[config.mk]
export PLATFORM = ihp-sg13g2
export DESIGN_NAME = tour_len_eval
export DESIGN_NICKNAME = d
export VERILOG_FILES = /design/src/rtl/tour_len_eval.sv
export SDC_FILE = /design/constraint.sdc
export NUM_CORES = 2
export LEC_CHECK = 0
export BUFFER_PORTS_ARGS = -buffer_cell sg13g2_buf_2
export CORE_AREA = 20 20 470 473
export DETAILED_ROUTE_END_ITERATION = 12
export DIE_AREA = 0 0 490 493
export GPL_TIMING_DRIVEN = 1
export PLACE_DENSITY = 0.75
export SYNTH_ARGS = -nofsm -noshare
export SYNTH_HDL_FRONTEND = slang
export SYNTH_SLANG_ARGS = --single-unit
[constraint.sdc]
create_clock -name clk -period 4.7 [get_ports clk]
set_input_delay 0.235 -clock clk [delete_from_list [all_inputs] [get_ports clk]]
set_output_delay 0.235 -clock clk [all_outputs]
set_load 0.01 [all_outputs]
[src/rtl/tour_len_eval.sv]
// tour_len_eval: snapshots a tour, sums its Manhattan edge lengths one edge per cycle,
// checks it is a permutation and tracks the best valid length seen.
module tour_len_eval #(
    parameter int N  = 64,
    parameter int CW = 8,
    parameter int IW = 6,
    parameter int LW = 16
) (
    input  logic                   clk,
    input  logic                   rst,
    input  logic [N-1:0][CW-1:0]   xs,
    input  logic [N-1:0][CW-1:0]   ys,
    input  logic [N-1:0][IW-1:0]   path,
    input  logic                   start,
    input  logic                   clear_best,
    output logic                   busy,
    output logic                   done,
    output logic [LW-1:0]          len,
    output logic                   perm_ok,
    output logic [LW-1:0]          best_len,
    output logic                   best_valid,
    output logic                   improved
);
    typedef enum logic [1:0] {S_IDLE, S_RUN, S_DONE} state_t;
    state_t                 r_state, w_next;
    logic [N-1:0][IW-1:0]   r_snap;
    logic [LW-1:0]          r_acc;
    logic [IW-1:0]          r_i;
    logic [N-1:0]           r_seen;
    logic                   r_dup;
    logic [IW-1:0]          w_a, w_b;
    logic [CW:0]            w_dx, w_dy;
    logic [CW-1:0]          w_adx, w_ady;
    logic [LW-1:0]          w_step;
    logic                   w_better;

    always_comb begin
        w_a      = r_snap[r_i];
        w_b      = r_snap[r_i + IW'(1)];
        w_dx     = {1'b0, xs[w_a]} - {1'b0, xs[w_b]};
        w_dy     = {1'b0, ys[w_a]} - {1'b0, ys[w_b]};
        w_adx    = w_dx[CW] ? CW'(-w_dx) : w_dx[CW-1:0];
        w_ady    = w_dy[CW] ? CW'(-w_dy) : w_dy[CW-1:0];
        w_step   = LW'(w_adx) + LW'(w_ady);
        w_better = ~r_dup && (~best_valid || r_acc < best_len);
        busy     = r_state == S_RUN;
    end

    always_comb begin
        w_next = r_state;
        case (r_state)
            S_IDLE:  w_next = start ? S_RUN : S_IDLE;
            S_RUN:   w_next = (r_i == IW'(N-1)) ? S_DONE : S_RUN;
            S_DONE:  w_next = S_IDLE;
            default: w_next = S_IDLE;
        endcase
    end

    always_ff @(posedge clk or negedge rst) begin
        if (!rst) r_state <= S_IDLE;
        else      r_state <= w_next;
    end

    always_ff @(posedge clk or negedge rst) begin
        if (!rst) begin
            r_snap     <= '0;
            r_acc      <= '0;
            r_i        <= '0;
            r_seen     <= '0;
            r_dup      <= 1'b0;
            done       <= 1'b0;
            improved   <= 1'b0;
            len        <= '0;
            perm_ok    <= 1'b0;
            best_len   <= '1;
            best_valid <= 1'b0;
        end else begin
            done     <= 1'b0;
            improved <= 1'b0;
            if (clear_best) begin
                best_len   <= '1;
                best_valid <= 1'b0;
            end
            case (r_state)
                S_IDLE: if (start) begin
                    r_snap <= path;
                    r_acc  <= '0;
                    r_i    <= '0;
                    r_seen <= '0;
                    r_dup  <= 1'b0;
                end
                S_RUN: begin
                    r_acc       <= r_acc + w_step;
                    r_seen[w_a] <= 1'b1;
                    r_dup       <= r_dup | r_seen[w_a];
                    r_i         <= r_i + IW'(1);
                end
                S_DONE: begin
                    len     <= r_acc;
                    perm_ok <= ~r_dup;
                    done    <= 1'b1;
                    // a simultaneous clear takes precedence over a new best
                    if (w_better && !clear_best) begin
                        best_len   <= r_acc;
                        best_valid <= 1'b1;
                        improved   <= 1'b1;
                    end
                end
                default: ;
            endcase
        end
    end
endmodule

[ihp-sg13g2_excerpts/config.mk]
# Excerpt of ihp-sg13g2/config.mk
# The design's config.mk overrides what is set with ?=.
export DONT_USE_CELLS += \
sg13g2_lgcp_1 \
sg13g2_sighold \
sg13g2_slgcp_1 \
sg13g2_dfrbp_2
export IO_PLACER_V ?= Metal2
export IO_PLACER_H ?= Metal3
export MIN_ROUTING_LAYER    ?= Metal2
export MAX_ROUTING_LAYER    ?= Metal5
[ihp-sg13g2_excerpts/tech.lef]
# Excerpt of ihp-sg13g2/lef/sg13g2_tech.lef
LAYER Metal2
  TYPE ROUTING ;
  DIRECTION VERTICAL ;
  PITCH 0.48 ;
  WIDTH 0.20 ;
END Metal2
LAYER Metal3
  TYPE ROUTING ;
  DIRECTION HORIZONTAL ;
  PITCH 0.42 ;
  WIDTH 0.20 ;
END Metal3
LAYER Metal4
  TYPE ROUTING ;
  DIRECTION VERTICAL ;
  PITCH 0.48 ;
  WIDTH 0.20 ;
END Metal4
LAYER Metal5
  TYPE ROUTING ;
  DIRECTION HORIZONTAL ;
  PITCH 0.42 ;
  WIDTH 0.20 ;
END Metal5
# Excerpt of ihp-sg13g2/lef/sg13g2_stdcell.lef
SITE CoreSite
  CLASS CORE ;
  SIZE 0.48 BY 3.78 ;
END CoreSite
[ihp-sg13g2_excerpts/setRC.tcl]
# Excerpt of ihp-sg13g2/setRC.tcl
# kohm/um and pF/um, for estimates until the routed wires are extracted.
set_layer_rc -layer Metal2 -resistance 2.53519E-03 -capacitance 1.69121E-04
set_layer_rc -layer Metal3 -resistance 1.54329E-03 -capacitance 1.82832E-04
set_layer_rc -layer Metal4 -resistance 6.31424E-04 -capacitance 1.66454E-04
set_layer_rc -layer Metal5 -resistance 6.84051E-04 -capacitance 8.57431E-05
set_wire_rc -signal -resistance 2.07259E-03 -capacitance 1.73072E-04
set_wire_rc -clock -resistance 2.48603E-03 -capacitance 1.44812E-04
[ihp-sg13g2_excerpts/cells.lib]
/* An excerpt, not the whole library; the values are those that the flow read. It holds, for a
   selection of cell families, the type with the most total area after synthesis. It also covers
   part of the worst setup path after synthesis. Some of that path's arcs have their delay table, in
   full. Where several tables fit an arc's edges, the slowest sets its delay; tables that set no
   delay on this path are left out. Further tables are examples, with their first few index points
   only. Other cells, attributes and tables are omitted. */
/* ihp-sg13g2/lib/sg13g2_stdcell_typ_1p20V_25C.lib */
library (sg13g2_stdcell_typ_1p20V_25C) {
  delay_model : table_lookup;
  capacitive_load_unit (1,pf);
  leakage_power_unit : "1pW";
  time_unit : "1ns";
  voltage_unit : "1V";
  input_threshold_pct_fall : 50;
  input_threshold_pct_rise : 50;
  nom_temperature : 25;
  nom_voltage : 1.2;
  output_threshold_pct_fall : 50;
  output_threshold_pct_rise : 50;
  slew_lower_threshold_pct_fall : 20;
  slew_lower_threshold_pct_rise : 20;
  slew_upper_threshold_pct_fall : 80;
  slew_upper_threshold_pct_rise : 80;
  operating_conditions (sg13g2_stdcell_typ_1p20V_25C) {
    process : 1;
    temperature : 25;
    voltage : 1.2;
  }
  power_lut_template (POWER_7x7ds1) {
    variable_1 : input_transition_time;
    variable_2 : total_output_net_capacitance;
  }
  lu_table_template (TIMING_DELAY_7x7ds1) {
    variable_1 : input_net_transition;
    variable_2 : total_output_net_capacitance;
  }
  power_lut_template (passive_POWER_7x1ds1) {
    variable_1 : input_transition_time;
  }
  cell (sg13g2_a221oi_1) {
    area : 14.5152;
    pin (Y) {
      direction : "output";
      function : "!((A1*A2)+(B1*B2)+C1)";
      max_capacitance : 0.3;
      timing () {
        related_pin : "A2";
        timing_sense : negative_unate;
        timing_type : combinational;
        when : "(A1 * B1 * !B2 * !C1)";
        cell_rise (TIMING_DELAY_7x7ds1) {
          index_1 ("0.0186, 0.0966, 0.174, 0.3294, 0.6408, 1.263, 2.5074");
          index_2 ("0.001, 0.0234, 0.039, 0.0648, 0.108, 0.18, 0.3");
          values ( \
            "0.118621, 0.318279, 0.455509, 0.682144, 1.06126, 1.69295, 2.74547", \
            "0.148888, 0.349803, 0.48724, 0.714417, 1.09371, 1.72585, 2.77782", \
            "0.16945, 0.373222, 0.510878, 0.738071, 1.11769, 1.74922, 2.80309", \
            "0.200227, 0.415539, 0.554807, 0.782205, 1.16219, 1.79458, 2.84683", \
            "0.241427, 0.486626, 0.633852, 0.867223, 1.24912, 1.88153, 2.93511", \
            "0.2868, 0.592015, 0.759565, 1.01333, 1.41199, 2.05194, 3.10514", \
            "0.339234, 0.742133, 0.949066, 1.24206, 1.68704, 2.36914, 3.44898" \
          );
        }
      }
    }
    pin (A1) {
      direction : "input";
      capacitance : 0.00296655;
    }
    pin (A2) {
      direction : "input";
      capacitance : 0.00300247;
    }
    pin (B1) {
      direction : "input";
      capacitance : 0.00292453;
    }
    pin (B2) {
      direction : "input";
      capacitance : 0.00302059;
    }
    pin (C1) {
      direction : "input";
      capacitance : 0.0028559;
    }
  }
  cell (sg13g2_a22oi_1) {
    area : 10.8486;
    cell_leakage_power : 138.865;
    pin (Y) {
      direction : "output";
      function : "!((A1*A2)+(B1*B2))";
      max_capacitance : 0.3;
    }
    pin (A1) {
      direction : "input";
      capacitance : 0.00310361;
    }
    pin (A2) {
      direction : "input";
      capacitance : 0.00309569;
    }
    pin (B1) {
      direction : "input";
      capacitance : 0.00303787;
    }
    pin (B2) {
      direction : "input";
      capacitance : 0.00301539;
    }
  }
  cell (sg13g2_buf_8) {
    area : 23.5872;
    cell_leakage_power : 692.69;
    pin (X) {
      direction : "output";
      function : "A";
      max_capacitance : 2.4;
    }
    pin (A) {
      direction : "input";
      capacitance : 0.00856578;
    }
  }
  cell (sg13g2_dfrbpq_1) {
    area : 48.9888;
    cell_leakage_power : 510.516;
    pin (Q) {
      direction : "output";
      function : "IQ";
      max_capacitance : 0.3;
    }
    pin (CLK) {
      direction : "input";
      capacitance : 0.00276968;
      internal_power () {
        rise_power (passive_POWER_7x1ds1) {
          index_1 ("0.0186, 0.0966");
          values ( \
            "0.0110468, 0.0106605" \
          );
        }
      }
    }
    pin (D) {
      direction : "input";
      capacitance : 0.00141962;
    }
    pin (RESET_B) {
      direction : "input";
      capacitance : 0.00508666;
    }
    ff (IQ,IQN) {
      clear : "RESET_B'";
      clocked_on : "CLK";
      next_state : "D";
    }
  }
  cell (sg13g2_inv_1) {
    area : 5.4432;
    pin (Y) {
      direction : "output";
      function : "!(A)";
      max_capacitance : 0.3;
      timing () {
        related_pin : "A";
        timing_sense : negative_unate;
        timing_type : combinational;
        cell_rise (TIMING_DELAY_7x7ds1) {
          index_1 ("0.0186, 0.0966, 0.174, 0.3294, 0.6408, 1.263, 2.5074");
          index_2 ("0.001, 0.0234, 0.039, 0.0648, 0.108, 0.18, 0.3");
          values ( \
            "0.0205647, 0.0848969, 0.128137, 0.199515, 0.318905, 0.518173, 0.849492", \
            "0.0398334, 0.127379, 0.172342, 0.243951, 0.363448, 0.563548, 0.894211", \
            "0.0494593, 0.16103, 0.211237, 0.285953, 0.405855, 0.604919, 0.93662", \
            "0.06145, 0.213087, 0.276414, 0.363301, 0.491278, 0.693125, 1.02497", \
            "0.0755205, 0.288689, 0.374069, 0.487653, 0.64212, 0.86334, 1.20383", \
            "0.0904964, 0.386189, 0.508826, 0.663145, 0.869187, 1.1435, 1.52963", \
            "0.103076, 0.507299, 0.680755, 0.904929, 1.19043, 1.56201, 2.05537" \
          );
        }
      }
    }
    pin (A) {
      direction : "input";
      capacitance : 0.00286745;
    }
  }
  cell (sg13g2_mux4_1) {
    area : 38.1024;
    cell_leakage_power : 464.975;
    pin (X) {
      direction : "output";
      function : "(A0*(!S0*!S1))+(A1*(S0*!S1))+(A2*(!S0*S1))+(A3*(S0*S1))";
      max_capacitance : 0.3;
      internal_power () {
        related_pin : "S1";
        rise_power (POWER_7x7ds1) {
          index_1 ("0.0186, 0.0966, 0.174");
          index_2 ("0.001, 0.0234, 0.039");
          values ( \
            "0.00743647, 0.00773567, 0.00778137", \
            "0.00772987, 0.00809227, 0.00811607", \
            "0.00800182, 0.00827592, 0.00834792" \
          );
        }
      }
    }
    pin (A0) {
      direction : "input";
      capacitance : 0.0027824;
    }
    pin (A1) {
      direction : "input";
      capacitance : 0.00275974;
    }
    pin (A2) {
      direction : "input";
      capacitance : 0.00278105;
    }
    pin (A3) {
      direction : "input";
      capacitance : 0.00284281;
    }
    pin (S0) {
      direction : "input";
      capacitance : 0.00824878;
    }
    pin (S1) {
      direction : "input";
      capacitance : 0.00501805;
    }
  }
  cell (sg13g2_xnor2_1) {
    area : 14.5152;
    pin (Y) {
      direction : "output";
      function : "!(A^B)";
      max_capacitance : 0.3;
      timing () {
        related_pin : "A";
        timing_sense : non_unate;
        timing_type : combinational;
        cell_rise (TIMING_DELAY_7x7ds1) {
          index_1 ("0.0186, 0.0966, 0.174, 0.3294, 0.6408, 1.263, 2.5074");
          index_2 ("0.001, 0.0234, 0.039, 0.0648, 0.108, 0.18, 0.3");
          values ( \
            "0.0543961, 0.186415, 0.276347, 0.425112, 0.673708, 1.0878, 1.77715", \
            "0.0819378, 0.218583, 0.308879, 0.457737, 0.706543, 1.12047, 1.81123", \
            "0.0990472, 0.246367, 0.337443, 0.486359, 0.735361, 1.15033, 1.8393", \
            "0.12188, 0.295512, 0.392438, 0.544284, 0.793939, 1.20834, 1.89846", \
            "0.150674, 0.374493, 0.486539, 0.652652, 0.911142, 1.32857, 2.01918", \
            "0.186094, 0.487448, 0.627663, 0.825129, 1.11529, 1.55645, 2.25615", \
            "0.232454, 0.638056, 0.827124, 1.08221, 1.43543, 1.94333, 2.70026" \
          );
        }
      }
    }
    pin (A) {
      direction : "input";
      capacitance : 0.00562179;
    }
    pin (B) {
      direction : "input";
      capacitance : 0.00508831;
    }
  }
}
# Use of the excerpt's cells after synthesis
# cell_type n area_um2
set synth_cell_usage {}
lappend synth_cell_usage {dfrbpq_1 509 24935.3}
lappend synth_cell_usage {mux4_1 504 19203.6}
lappend synth_cell_usage {a22oi_1 300 3254.6}
lappend synth_cell_usage {buf_8 123 2901.2}
lappend synth_cell_usage {a221oi_1 179 2598.2}
lappend synth_cell_usage {inv_1 160 870.9}
lappend synth_cell_usage {xnor2_1 41 595.1}
lappend synth_cell_usage {{other types (35)} 2525 29774.3}
lappend synth_cell_usage {total 4341 84133.3}

# Cell delays on the worst setup path before layout
# OpenSTA, ideal clock, no wires.
dict set report synth_path_start {
  kind {register to register}
  launch_clk_at_ns 0.0000
}
# cell_type arc edges input_slew_ns load_pF cell_delay_ns t_out_ns
set synth_arcs {}
lappend synth_arcs {dfrbpq_1 {CLK -> Q} {rise -> rise} 0.0000 0.0199 0.2024 0.2024}
lappend synth_arcs {buf_16 {A -> X} {rise -> rise} 0.0898 0.0505 0.1003 0.3026}
lappend synth_arcs {buf_8 {A -> X} {rise -> rise} 0.0296 0.0527 0.0815 0.3841}
lappend synth_arcs {buf_8 {A -> X} {rise -> rise} 0.0398 0.0781 0.0964 0.4805}
lappend synth_arcs {buf_4 {A -> X} {rise -> rise} 0.0524 0.0456 0.1256 0.6062}
lappend synth_arcs {buf_4 {A -> X} {rise -> rise} 0.0624 0.0538 0.1378 0.7439}
lappend synth_arcs {mux4_1 {S0 -> X} {rise -> fall} 0.0703 0.0028 0.2277 0.9716}
lappend synth_arcs {mux2_1 {A1 -> X} {fall -> fall} 0.0381 0.0027 0.1107 1.0824}
lappend synth_arcs {mux2_1 {A0 -> X} {fall -> fall} 0.0349 0.0030 0.1103 1.1927}
lappend synth_arcs {a221oi_1 {A2 -> Y} {fall -> rise} 0.0354 0.0056 0.1666 1.3593}
lappend synth_arcs {a21o_1 {B1 -> X} {rise -> rise} 0.1404 0.0039 0.1078 1.4671}
lappend synth_arcs {buf_4 {A -> X} {rise -> rise} 0.0337 0.0601 0.1274 1.5944}
lappend synth_arcs {{[11 not listed]} n/a n/a n/a n/a n/a n/a}
lappend synth_arcs {or3_1 {B -> X} {fall -> fall} 0.0308 0.0030 0.1391 3.3305}
lappend synth_arcs {a221oi_1 {A2 -> Y} {fall -> rise} 0.0342 0.0028 0.1407 3.4712}
lappend synth_arcs {a21o_2 {B1 -> X} {rise -> rise} 0.1051 0.0087 0.1079 3.5791}
lappend synth_arcs {buf_8 {A -> X} {rise -> rise} 0.0374 0.0118 0.0692 3.6483}
lappend synth_arcs {xnor2_1 {A -> Y} {rise -> rise} 0.0205 0.0170 0.1491 3.7974}
lappend synth_arcs {nand4_1 {A -> Y} {rise -> fall} 0.1714 0.0027 0.1165 3.9140}
lappend synth_arcs {a21o_1 {A1 -> X} {fall -> fall} 0.0924 0.0054 0.1329 4.0468}
lappend synth_arcs {and3_1 {B -> X} {fall -> fall} 0.0346 0.0030 0.0784 4.1252}
lappend synth_arcs {a221oi_1 {A1 -> Y} {fall -> rise} 0.0243 0.0087 0.1779 4.3031}
lappend synth_arcs {buf_8 {A -> X} {rise -> rise} 0.1777 0.0399 0.1350 4.4381}
lappend synth_arcs {mux2_1 {S -> X} {rise -> fall} 0.0401 0.0028 0.1532 4.5913}
lappend synth_arcs {inv_1 {A -> Y} {fall -> rise} 0.0357 0.0014 0.0260 4.6173}
dict set report synth_path_end {
  t_arrival_ns 4.6173
  t_required_ns 4.5850
  path_slack_ns -0.0323
}

==> results.sh <==
export IMPL_status="complete, but fails checks"
export IMPL_violations="max-fanout violations, negative setup slack"
export IMPL_timing_hold_ws_ps=99.0
export IMPL_wl_um=411000
export IMPL_drt_wirelength_per_cell_um=57.5
export IMPL_fin_nets=8527
export IMPL_critPathMaxStageDelay_ps=300
export IMPL_drive_gt1_share_pct=31.2
export IMPL_finalMaxSlewViolations=0
export IMPL_synth_top_area_share_pct=29.6
export IMPL_dp_hpwl_um=345000
export IMPL_worstPathRequired_ps=4920
export IMPL_fin_ws_ps=-1070
export IMPL_synth_mux_area_share_pct=36.8
export IMPL_syn_mean_instance_area_um2=19.4
export IMPL_cap_violations=0
export IMPL_cts_buffers=81
export IMPL_grt_pass1_wl_um=528000
export IMPL_r2r_slack_ps=-1070
export IMPL_hold_path_class="primary input to flip-flop"
export IMPL_finalCritPeriodShare_pct=123
export IMPL_synth_simple_area_share_pct=10.3
export IMPL_crit_top_cell="buf_1"
export IMPL_critical_path_slowest_cell="mux4_1"
export IMPL_num_vias=57500
export IMPL_synth_warnings=1
export IMPL_ant_nets=0
export IMPL_min_to="r_snap[285]$_DFFE_PN0P_"
export IMPL_synth_area_top_cells="dfrbpq_1 (30%), mux4_1 (23%), mux2_1 (14%)"
export IMPL_design_area_um2=115000
export IMPL_dpl_cell_area_um2=107000
export IMPL_antenna_found_initial=62
export IMPL_synth_cell_types=42
export IMPL_mostFrequentLayoutCell="buf_2"
export IMPL_coreArea_um2=202000
export IMPL_syn_cell_area_um2=84100
export IMPL_die_y_um=493
export IMPL_cts_path_max_buffers=3
export IMPL_synthFlopType="dfrbpq_1"
export IMPL_worst_path_max_fanout=8
export IMPL_clk_transition_reported_paths_ps=30
export IMPL_die_w_um=490
export IMPL_startpoint_type="flip-flop"
export IMPL_cts_root_buffer="buf_16"
export IMPL_setup_viol=14
export IMPL_clk_latency_ps=350
export IMPL_cp_arrival_ps=5990
export IMPL_nFillCells=10300
export IMPL_synth_comb_area_leader="multiplexers"
export IMPL_critical_path_class="flip-flop to flip-flop"
export IMPL_tightest_slew_ps=661
export IMPL_grt_usage_pct=20.3
export IMPL_dieArea_um2=242000
export IMPL_floorplan_rows=119
export IMPL_dr_pass1_iters=5
export IMPL_synth_nets=5753
export IMPL_synth_compound_area_share_pct=12.7
export IMPL_synth_area_leader_cell="dfrbpq_1"
export IMPL_synth_xor_area_share_pct=0.949
export IMPL_final_cell_mix="buf_2 (1673), buf_1 (1026), mux2_1 (646)"
export IMPL_grt_pass1_vias=52700
export IMPL_htree_num_levels=4
export IMPL_taps=0
export IMPL_min_period_ps=5770
export IMPL_viasPerCell=8.04
export IMPL_drc=0
export IMPL_io_pins=1449
export IMPL_fmax_mhz=173
export IMPL_fin_skew_ps=34.8
export IMPL_overflow=0
export IMPL_synth_cells=4341
export IMPL_cts_tree="done"
export IMPL_gp_congestion=0.781
export IMPL_min_path_cells=2
export IMPL_area_delta_synth_final_pct=36.2
export IMPL_initial_utilization_pct=41.6
export IMPL_crit_path_end_kind="flip-flop"
export IMPL_drv_fanout=1
export IMPL_cts_sinks=509
export IMPL_relSlewSlack_pct=73.6
export IMPL_grt_max_degree=17
export IMPL_timing_hold_violations_final=0
export IMPL_timing_rr_start="r_i[0]$_DFFE_PN0P_"
export IMPL_yosysSeqAreaShare_pct=29.6
export IMPL_drt_initial_drc_count=7657
export IMPL_min_from="path[285]"
export IMPL_rsz0062_at_grt="true"
export IMPL_r2r_end="r_acc[1]$_DFFE_PN0P_"
export IMPL_portBuffers=1448
export IMPL_r2r_cells=51
export IMPL_ys_ff_latch=509
flip-flops by register name, indices dropped and copies added, names as in the netlist, 2 cells and up:
register / flops
r_state: 2
best_len: 16
r_acc: 16
r_i: 6
len: 16
r_snap: 384
r_seen: 64
kinds of logic (layout without fill, tap and decap cells):
family | after synthesis | after routing
AOI/OAI and AO/OA | 975 | 975
xor gates and xnor gates | 55 | 55
buffers and inverters | 688 | 3462
DFF | 509 | 509
muxes | 1154 | 1154
other | 0 | 35
and+or+nand+nor | 960 | 960
worst max-delay path by stage:
stage	startpoint	to	cells after the start
2_1_floorplan	r_i[0]$_DFFE_PN0P_	r_acc[9]$_DFFE_PN0P_	35
3_3_place_gp	r_i[0]$_DFFE_PN0P_	r_acc[15]$_DFFE_PN0P_	35
3_5_place_dp	r_i[0]$_DFFE_PN0P_	r_acc[15]$_DFFE_PN0P_	39
4_1_cts	r_i[0]$_DFFE_PN0P_	r_acc[15]$_DFFE_PN0P_	37
5_1_grt	r_i[0]$_DFFE_PN0P_	r_acc[1]$_DFFE_PN0P_	51
6_report	r_i[0]$_DFFE_PN0P_	r_acc[1]$_DFFE_PN0P_	51
worst max-delay path, delay by kind of cell, from the launching register on:
kind	cells	cell delay (ps)
AO/OA/AOI/OAI	7	880
XOR/XNOR	1	120
buffers and inverters	30	2540
flip-flops	1	250
multiplexers	6	1200
AND/OR/NAND/NOR	7	650
area by class of cell:
type,count,area [um2],share of cell area [%]
clock inverters,2,12.7,0.0111
diodes,35,191,0.166
flip-flops and latches,509,24900,21.8
repair buffers,3216,33600,29.3
inverters,163,894,0.781
multi-input cells,3144,51300,44.8
clock buffers,81,3670,3.21
cells in the mapped netlist (all sizes together), types with 54 or more instances:
cell type,number
nand3,91
nand4,54
mux2,650
a22oi,300
o21ai,280
a21oi,138
a221oi,179
nand2,273
and2,81
mux4,504
dfrbpq,509
inv,163
buf,525
nor2,172
a21o,78
per-stage QoR:
| stage | util [%] | cells | TNS [ps] | worst slack [ps] |
|---|---|---|---|---|
| final | 56.6 | 7150 | -11150 | -1070 |
| after global routing | 56.6 | 7149 | -14440 | -1310 |
| after CTS | 55.0 | 6917 | -7700 | -835 |
| after detailed placement | 52.7 | 6774 | -15330 | -1430 |
| after global placement | 52.7 | 6772 | -10480 | -1130 |
| after floorplan | - | 4341 | 0 | 12.7 |
what timing repair did:
item                                    CTS  global route
gates resized for setup                  87            89
endpoints found under the setup margin   15            15
hold buffers                              0           130
setup buffers                            61            90
pin swaps                                60            84
hold endpoints to repair                  0           134
layer usage:
metal | wire length [um] | vias up | GRT usage [%]
Metal5 | 11300 | - | 1.63
Metal1 | - | 23400 | -
Metal3 | 169000 | 5957 | 30.9
Metal4 | 66800 | 725 | 7.58
Metal2 | 164000 | 27400 | 42.9
Power is left out: the tool's default activity adds up to more than one toggle a clock period on the data nets, which glitch-free logic cannot reach.
